File: config.mk
export PLATFORM = ihp-sg13g2
export DESIGN_NAME = chunked_subtractor_seq
export DESIGN_NICKNAME = d
export VERILOG_FILES = /design/src/rtl/chunked_subtractor_seq_pkg.sv /design/src/rtl/chunked_subtractor_seq_chunk_ripple_adder.sv /design/src/rtl/chunked_subtractor_seq.sv
export SDC_FILE = /design/constraint.sdc
export NUM_CORES = 1
export LEC_CHECK = 0
export BUFFER_PORTS_ARGS = -buffer_cell sg13g2_buf_2
export CORE_MARGIN = 24
export CORE_UTILIZATION = 50
export DETAILED_ROUTE_END_ITERATION = 8
export PLACE_DENSITY = 0.73
export SLEW_MARGIN = 10
export SYNTH_ARGS = -nofsm -noshare
export SYNTH_HDL_FRONTEND = slang
export SYNTH_SLANG_ARGS = --single-unit
File: constraint.sdc
create_clock -name clk -period 4.5 [get_ports clk]
set_input_delay 1.35 -clock clk [delete_from_list [all_inputs] [get_ports clk]]
set_output_delay 1.35 -clock clk [all_outputs]
set_load 0.02 [all_outputs]
File: src/rtl/chunked_subtractor_seq_pkg.sv
// Shared types for the chunked subtractor: FSM state encoding.
package chunked_subtractor_seq_pkg;

    localparam logic [1:0] ST_IDLE_ENC = 2'd0;
    localparam logic [1:0] ST_RUN_ENC  = 2'd1;
    localparam logic [1:0] ST_DONE_ENC = 2'd2;

    typedef enum logic [1:0] {
        ST_IDLE = ST_IDLE_ENC,
        ST_RUN  = ST_RUN_ENC,
        ST_DONE = ST_DONE_ENC
    } state_t;

endpackage

File: src/rtl/chunked_subtractor_seq_chunk_ripple_adder.sv
// CHUNK-bit ripple-carry adder built from a chain of 1-bit full-adder cells.
module chunk_ripple_adder #(
    parameter int CHUNK = 8
) (
    input  logic [CHUNK-1:0] a,
    input  logic [CHUNK-1:0] b,
    input  logic             cin,
    output logic [CHUNK-1:0] s,
    output logic             cout
);

    logic [CHUNK:0] c;

    assign c[0] = cin;

    for (genvar i = 0; i < CHUNK; i++) begin : g_fa
        assign s[i]   = a[i] ^ b[i] ^ c[i];
        assign c[i+1] = (a[i] & b[i]) | (a[i] & c[i]) | (b[i] & c[i]);
    end

    assign cout = c[CHUNK];

endmodule

File: src/rtl/chunked_subtractor_seq.sv
// Multi-cycle D = X - Y, CHUNK bits per RUN cycle via X + ~Y + 1 with a carry register.
module chunked_subtractor_seq
    import chunked_subtractor_seq_pkg::*;
#(
    parameter int WIDTH = 32,
    parameter int CHUNK = 8
) (
    input  logic             clk,
    input  logic             rst,
    input  logic             start_valid,
    output logic             start_ready,
    input  logic [WIDTH-1:0] X,
    input  logic [WIDTH-1:0] Y,
    output logic             done_valid,
    input  logic             done_ready,
    output logic [WIDTH-1:0] D,
    output logic             Bo,
    output logic             zero,
    output logic             ovf
);

    localparam int N    = WIDTH / CHUNK;
    localparam int IDXW = (N > 1) ? $clog2(N) : 1;
    localparam int OFFW = (WIDTH > 1) ? $clog2(WIDTH) : 1;

    state_t            state_q;
    logic [IDXW-1:0]   idx_q;
    logic              carry_q;
    logic [WIDTH-1:0]  x_q;
    logic [WIDTH-1:0]  yn_q;
    logic [WIDTH-1:0]  d_q;
    logic [WIDTH-1:0]  d_d;
    logic              bo_q, zero_q, ovf_q;
    logic              start_ready_q, done_valid_q;

    logic [OFFW-1:0]   off;
    logic [CHUNK-1:0]  sum;
    logic              cout;
    logic              last;

    assign off  = OFFW'(idx_q * CHUNK);
    assign last = (idx_q == IDXW'(N - 1));

    chunk_ripple_adder #(.CHUNK(CHUNK)) u_adder (
        .a    (x_q[off +: CHUNK]),
        .b    (yn_q[off +: CHUNK]),
        .cin  (carry_q),
        .s    (sum),
        .cout (cout)
    );

    // Full difference including the chunk being written this cycle, so flags
    // can be registered on the same edge as the final chunk.
    always_comb begin
        d_d = d_q;
        d_d[off +: CHUNK] = sum;
    end

    always_ff @(posedge clk) begin
        if (rst) begin
            state_q       <= ST_IDLE;
            idx_q         <= '0;
            carry_q       <= 1'b0;
            x_q           <= '0;
            yn_q          <= '0;
            d_q           <= '0;
            bo_q          <= 1'b0;
            zero_q        <= 1'b0;
            ovf_q         <= 1'b0;
            start_ready_q <= 1'b1;
            done_valid_q  <= 1'b0;
        end else begin
            case (state_q)
                ST_IDLE: begin
                    if (start_valid && start_ready_q) begin
                        x_q           <= X;
                        yn_q          <= ~Y;
                        carry_q       <= 1'b1;
                        idx_q         <= '0;
                        start_ready_q <= 1'b0;
                        state_q       <= ST_RUN;
                    end
                end
                ST_RUN: begin
                    d_q     <= d_d;
                    carry_q <= cout;
                    idx_q   <= last ? '0 : idx_q + 1'b1;
                    if (last) begin
                        bo_q         <= ~cout;
                        zero_q       <= (d_d == '0);
                        ovf_q        <= (x_q[WIDTH-1] != ~yn_q[WIDTH-1]) &&
                                        (d_d[WIDTH-1] != x_q[WIDTH-1]);
                        done_valid_q <= 1'b1;
                        state_q      <= ST_DONE;
                    end
                end
                ST_DONE: begin
                    if (done_ready) begin
                        done_valid_q  <= 1'b0;
                        start_ready_q <= 1'b1;
                        state_q       <= ST_IDLE;
                    end
                end
                default: begin
                    state_q       <= ST_IDLE;
                    start_ready_q <= 1'b1;
                    done_valid_q  <= 1'b0;
                end
            endcase
        end
    end

    assign start_ready = start_ready_q;
    assign done_valid  = done_valid_q;
    assign D           = d_q;
    assign Bo          = bo_q;
    assign zero        = zero_q;
    assign ovf         = ovf_q;

endmodule

==> results.sh, run 1 <==
export IMPL_drive_gt1_share_pct=13.76
export IMPL_path_cells="buf_1 > buf_1 > buf_1 > mux4_1 > nand2_2 > nand3_1 > o21ai_1 > xnor2_1 > or4_1 > a221oi_1 > nand4_1 > o21ai_1"
export IMPL_dpl_instance_area_um2=12110
export IMPL_max_freq_mhz=378.7
export IMPL_post_route_util_pct=63.78
export IMPL_postCtsHoldBufs=0
export IMPL_syn_area_per_cell_um2=15.99
export IMPL_die_x_um=192.9
export IMPL_instances_no_fill=894
export IMPL_grt_max_degree=17
export IMPL_n_antenna_cell=0
export IMPL_finalCriticalPeriod_ps=2640
export IMPL_first_pass_iters=4
export IMPL_rsz0062_at_grt="no"
export IMPL_drv_fanout=1
export IMPL_power_density_nw_per_um2=186.5
export IMPL_ys_seq_elements=106
export IMPL_maxCapViolations=0
export IMPL_max_stage_delay_ps=380
export IMPL_critPathKind="reg -> reg"
export IMPL_coreArea_um2=20210
export IMPL_end_kind="register"
export IMPL_setup_slack_ps=1860
export IMPL_power_mw=2.403
export IMPL_wl_metal3_um=9742
export IMPL_tapCellCount=0
export IMPL_power_switching_mw=0.4354
export IMPL_grt_pass1_vias=5400
export IMPL_setup_viol=0
export IMPL_power_frac_comb_pct=10.1
export IMPL_required_ps=4670
export IMPL_cpMaxStageDelayCell="mux4_1"
export IMPL_yosysSeqAreaShare_pct=49.50
export IMPL_power_internal_mw=1.967
export IMPL_p_sw_share_pct=18.12
export IMPL_ctsResizeCount=0
export IMPL_finalNetCount=958
export IMPL_finalHoldViolations=0
export IMPL_worst_slew_pin_transition_ps=460.3
export IMPL_hold_class="reg -> reg"
export IMPL_vias=5135
export IMPL_htree_levels=4
export IMPL_ctsRootBufferMaster="buf_8"
export IMPL_period_share_pct=58.67
export IMPL_start_util_pct=51.92
export IMPL_wl_metal2_um=11890
export IMPL_cp_max_fo=8
export IMPL_total_leakage_power_nw=523.9
export IMPL_drc=0
export IMPL_layout_commonest_cell="nand2_1"
export IMPL_design_area_um2=12890
export IMPL_cts_buffers=17
export IMPL_drv_slew=0
export IMPL_grt_overflow_total=0
export IMPL_drt_iter0_drc=255
export IMPL_die_y_um=192.9
export IMPL_wl_metal4_um=655
export IMPL_wl_per_cell_um=24.95
export IMPL_gp_congestion=0.5179
export IMPL_fin_setup_tns_ps=0
export IMPL_ir_drop_mv=8.268
export IMPL_rows=37
export IMPL_dieArea_um2=37190
export IMPL_place_hpwl_um=17920
export IMPL_power_clock_fraction_pct=33.6
export IMPL_status="finished with violations"
export IMPL_insertion_delay_ps=300
export IMPL_skew_ps=9.696
export IMPL_dp_cells=871
export IMPL_syn_to_final_growth_pct=22.85
export IMPL_syn_inst=656
export IMPL_syn_area_um2=10490
export IMPL_whs_ps=298.4
export IMPL_pwr_share_seq_pct=56.3
export IMPL_critical_path_top_delay_family="buffers and inverters"
export IMPL_cts_tree="done"
export IMPL_grt_pass1_wl_um=35360
export IMPL_antenna_found_initial=0
export IMPL_worst_setup_path_start_kind="register"
export IMPL_ant_nets=0
export IMPL_path_clk_slew_ps=30
export IMPL_ys_types=32
export IMPL_crit_arrival_ps=2810
export IMPL_clockBufferDepth=2
export IMPL_clkSinkCount=106
export IMPL_port_buffers=104
export IMPL_drt_wl_total_um=22300
export IMPL_viasPerCell=5.744
export IMPL_cp_num_buf_inv=3
export IMPL_dp_slack_ps=1864
export IMPL_crit_top_cell="buf_1"
export IMPL_layout_common_cells="127 x nand2_1, 113 x nor2_1, 106 x dfrbpq_1, 106 x tiehi, 104 x buf_2"
export IMPL_cts_setup_buffers=0
export IMPL_ios=105
export IMPL_slew_headroom_pct=81.64
export IMPL_grt_usage_pct=8.238
export IMPL_violations="fanout limit"
export IMPL_ys_warnings_count=1
-- area by class of cell --
cell class | instances | area [µm²]
Clock buffer | 17 | 749.3
Clock inverter | 6 | 32.66
Fill cell | 1032 | 7319
Inverter | 15 | 81.65
Multi-Input combinational cell | 492 | 4770
Sequential cell | 106 | 5193
Tie cell | 106 | 769.3
Timing Repair Buffer | 152 | 1292
-- final timing paths --
path / startpoint / endpoint / slack, ps / cells after the start
setup reg to reg: idx_q[0]$_SDFFE_PP0P_ / zero$_SDFFE_PP0P_ / 1860 / 12
hold reg to reg: x_q[15]$_SDFFE_PP0P_ / x_q[15]$_SDFFE_PP0P_ / 300 / 2
setup / recovery: idx_q[0]$_SDFFE_PP0P_ / zero$_SDFFE_PP0P_ / 1860 / 12
hold / removal: x_q[15]$_SDFFE_PP0P_ / x_q[15]$_SDFFE_PP0P_ / 300 / 2
-- sequential cells by signal, indices dropped and copies added, names as in the netlist, 2 cells and up --
name and count:
idx_q 2, state_q 2, D 32, x_q 32, yn_q 32
-- cells in the mapped netlist --
cell      instances  area share (%)
a21o_1            4            0.48
a21oi_1          96             8.3
a21oi_2           1            0.14
a221oi_1          5            0.69
a22oi_1          10             1.0
and2_1            5            0.43
and3_1            3            0.36
buf_1            32             2.2
buf_16            2            0.86
buf_2             5            0.43
buf_8             3            0.67
dfrbpq_1        106              50
inv_1            15            0.78
mux2_1            5            0.86
mux4_1           16             5.8
nand2_1         127             8.8
nand2_2           1            0.10
nand2b_1          6            0.52
nand3_1           5            0.43
nand3b_1          3            0.36
nand4_1           3            0.31
nor2_1          113             7.8
nor2b_1           7            0.61
nor3_1           27             2.3
nor4_1            6            0.62
o21ai_1          19             1.6
or2_1             5            0.43
or3_1             5            0.61
or4_1             5            0.69
tiehi             1           0.069
xnor2_1          10             1.4
xor2_1            5            0.69
-- power groups by stage --
stage,Sequential (mW),Combinational [mW],Clock (mW)
5_1_grt,1.36,0.273,0.855
2_1_floorplan,1.36,0.171,0
3_5_place_dp,1.36,0.239,0
6_report,1.35,0.243,0.808
3_3_place_gp,1.36,0.233,0
4_1_cts,1.35,0.241,0.819
-- metal layers --
layer	global-route usage [%]	share of wire, %
Metal2	20.79	53
Metal3	12.93	44
Metal4	0.09655	2.9
Metal5	0	0.058
-- logic make-up (layout without fill, tap and decap cells) --
logic type	after synthesis	in the layout	share of synthesized area [%]
xor+xnor	15	15	2.075
mux	21	21	6.676
flops	106	106	49.50
compound gates	135	135	12.29
buf+inv	57	190	4.964
simple gates	321	321	24.42
other cells	1	106	0.06918
-- worst reg2reg max path: stages, from the launching register on --
cell      delay, ps
dfrbpq_1        210
buf_1           150
buf_1           240
buf_1           290
mux4_1          380
nand2_2          80
nand3_1         170
o21ai_1         190
xnor2_1         220
or4_1           200
a221oi_1        130
nand4_1         140
o21ai_1         110
Note: power is estimated with default switching activity, not from simulation.
==> run 2, diff against run 1 <==
Settings changed: ABC_AREA set to 1, PLACE_DENSITY 0.73 to 0.74.
Clock period 4.5 ns to 2.8 ns, I/O delays scaled along.
==> results.sh, run 2 <==
export IMPL_die_x_um=190.3
export IMPL_worst_slew_pin_transition_ps=389.3
export IMPL_r2r_cells=24
export IMPL_ios=105
export IMPL_grt_overflow_total=0
export IMPL_power_density_nw_per_um2=323.8
export IMPL_instances_no_fill=936
export IMPL_skew_ps=3.934
export IMPL_grt_usage_pct=8.479
export IMPL_end_kind="register"
export IMPL_dp_cells=913
export IMPL_layout_common_cells="106 x dfrbpq_1, 106 x tiehi, 104 x buf_2"
export IMPL_die_y_um=190.3
export IMPL_regArea_um2=5193
export IMPL_cp_startpoint="idx_q[1]$_SDFFE_PP0P_"
export IMPL_clkSinkCount=106
export IMPL_drt_wl_total_um=22670
export IMPL_cts_setup_buffers=0
export IMPL_gp_congestion=0.5226
export IMPL_hold_class="reg -> reg"
export IMPL_rsz0062_at_grt="no"
export IMPL_r2r_setup_slack_ps=310
export IMPL_viasPerCell=5.546
export IMPL_syn_to_final_growth_pct=25.38
export IMPL_ctsResizeCount=0
export IMPL_htree_levels=4
export IMPL_clockBufferDepth=2
export IMPL_period_share_pct=89.09
export IMPL_start_util_pct=52.36
export IMPL_crit_arrival_ps=2670
export IMPL_finalHoldViolations=0
export IMPL_multi_input_area_um2=4122
export IMPL_port_buffers=104
export IMPL_yosysTopAreaCell="dfrbpq_1"
export IMPL_path_clk_slew_ps=30
export IMPL_r2r_start="idx_q[1]$_SDFFE_PP0P_"
export IMPL_max_freq_mhz=400.9
export IMPL_fin_setup_tns_ps=0
export IMPL_insertion_delay_ps=290
export IMPL_place_hpwl_um=18820
export IMPL_synth_top_area_share_pct=51.30
export IMPL_syn_area_um2=10120
export IMPL_r2r_end="zero$_SDFFE_PP0P_"
export IMPL_dieArea_um2=36210
export IMPL_ys_warnings_count=1
export IMPL_coreArea_um2=19330
export IMPL_finalCriticalPeriod_ps=2495
export IMPL_syn_area_per_cell_um2=14.82
export IMPL_n_fill_cell=1008
export IMPL_grt_max_degree=17
export IMPL_drv_slew=0
export IMPL_slew_headroom_pct=84.47
export IMPL_cp_endpoint="zero$_SDFFE_PP0P_"
export IMPL_total_leakage_power_nw=480.4
export IMPL_yosysSeqAreaShare_pct=51.30
export IMPL_synth_commonest_cells="106 x dfrbpq_1, 103 x a21oi_1, 78 x nor2_1, 78 x o21ai_1, 73 x inv_1"
export IMPL_grt_pass1_vias=5152
export IMPL_wl_per_cell_um=24.22
export IMPL_synth_most_common_cell="dfrbpq_1"
export IMPL_ir_drop_mv=11.82
export IMPL_violations="fanout limit"
export IMPL_setup_viol=0
export IMPL_required_ps=2980
export IMPL_first_pass_iters=4
export IMPL_ys_seq_elements=106
export IMPL_drc=0
export IMPL_cts_buffers=17
export IMPL_maxCapViolations=0
export IMPL_ant_nets=0
export IMPL_status="finished with violations"
export IMPL_cp_max_fo=7
export IMPL_grt_pass1_wl_um=35240
export IMPL_n_antenna_cell=0
export IMPL_synth_area_top_cells="dfrbpq_1 51%, a21oi_1 9.2%, o21ai_1 7.0%"
export IMPL_postCtsHoldBufs=0
export IMPL_ctsRootBufferMaster="buf_8"
export IMPL_cts_tree="done"
export IMPL_vias=5191
export IMPL_tapCellCount=0
export IMPL_syn_inst=683
export IMPL_drt_iter0_drc=340
export IMPL_finalNetCount=1000
export IMPL_synth_top_flop_cell="dfrbpq_1"
export IMPL_ys_types=33
export IMPL_drv_fanout=1
export IMPL_rows=36
export IMPL_critPathKind="reg -> reg"
export IMPL_worst_setup_path_start_kind="register"
export IMPL_antenna_found_initial=0
export IMPL_drive_gt1_share_pct=16.56
-- run 2: cell count changes after synthesis, moves of 16 or more --
cell / previous run / this run
a22oi_1: 10 / 26
nand2_1: 127 / 67
inv_1: 15 / 73
nand3_1: 5 / 22
nor2_1: 113 / 78
nor3_1: 27 / 4
nand2_2: 1 / 19
o21ai_1: 19 / 78
mux4_1: 16 / 0
-- run 2: how the worst min path moves through the flow --
stage | from | endpoint | slack (ps) | depth (start not counted)
after floorplan | x_q[13]$_SDFFE_PP0P_ | x_q[13]$_SDFFE_PP0P_ | 270 | 2
after global placement | x_q[14]$_SDFFE_PP0P_ | x_q[14]$_SDFFE_PP0P_ | 280 | 2
after detailed placement | x_q[15]$_SDFFE_PP0P_ | x_q[15]$_SDFFE_PP0P_ | 280 | 2
after CTS | x_q[26]$_SDFFE_PP0P_ | x_q[26]$_SDFFE_PP0P_ | 290 | 2
after global routing | x_q[15]$_SDFFE_PP0P_ | x_q[15]$_SDFFE_PP0P_ | 310 | 2
final | x_q[15]$_SDFFE_PP0P_ | x_q[15]$_SDFFE_PP0P_ | 290 | 2
-- run 2: cells by family (layout without fill, tap and decap cells) --
| kind of cell | after synthesis | after routing | share of synthesized area (%) |
|---|---|---|---|
| AND/OR/NAND/NOR | 232 | 232 | 18.94 |
| AO/OA/AOI/OAI | 218 | 218 | 20.55 |
| buffers and inverters | 118 | 266 | 7.922 |
| flip-flops | 106 | 106 | 51.30 |
| XOR/XNOR | 6 | 6 | 0.8603 |
| multiplexers | 2 | 2 | 0.3585 |
| other | 1 | 106 | 0.07169 |
-- run 2: per-layer routing --
metal	vias up	global-route usage, %	wire (µm)
Metal5	-	0	0
Metal4	0	0	635
Metal3	127	13.00	9734
Metal2	2322	21.88	12300
Metal1	2742	-	-
-- run 2: area by class of cell --
type                       instances  share of cell area [%]
sequential                       106                   40.91
tie                              106                   6.061
clock buffer                      17                   5.903
timing repair buffer             166                   10.98
multi-input combinational        458                   32.48
inverter                          77                   3.416
clock inverter                     6                  0.2573
-- run 2: report_power, final --
part	switching, mW	total, mW	internal (mW)
Sequential	0.0573	2.27	2.21
Clock	0.434	1.30	0.861
Combinational	0.350	0.545	0.195
-- run 2: metrics by stage --
stage | hold WS (ps) | utilization, % | total power, mW | setup slack, ps | instance area (µm²)
2_1_floorplan | 266.1 | - | 2.638 | 628.3 | 10890
3_3_place_gp | 278.6 | 61.61 | 2.808 | 460.7 | 11910
3_5_place_dp | 282.9 | 61.61 | 2.826 | 374.0 | 11910
4_1_cts | 294.1 | 65.65 | 4.122 | 349.1 | 12690
5_1_grt | 308.6 | 65.65 | 4.256 | 99.63 | 12690
6_report | 293.1 | 65.65 | 4.110 | 305.4 | 12690
-- run 2: critical path, cell delays in order, from the launching register on --
cell,delay [ps]
dfrbpq_1,260
inv_4,50
nor2_2,60
buf_1,160
a22oi_1,110
nand2_1,120
nand2_2,60
nand3_1,120
nand2_2,50
nand3_1,110
nand2_2,50
nand3_1,110
nand2_2,60
nand3_1,120
nand2_2,60
nand3_1,140
nand2_2,80
nand2_2,70
nand2_2,50
nand2_2,60
xor2_1,130
a21oi_1,130
nor2_1,110
nand2_2,70
nand2_2,30
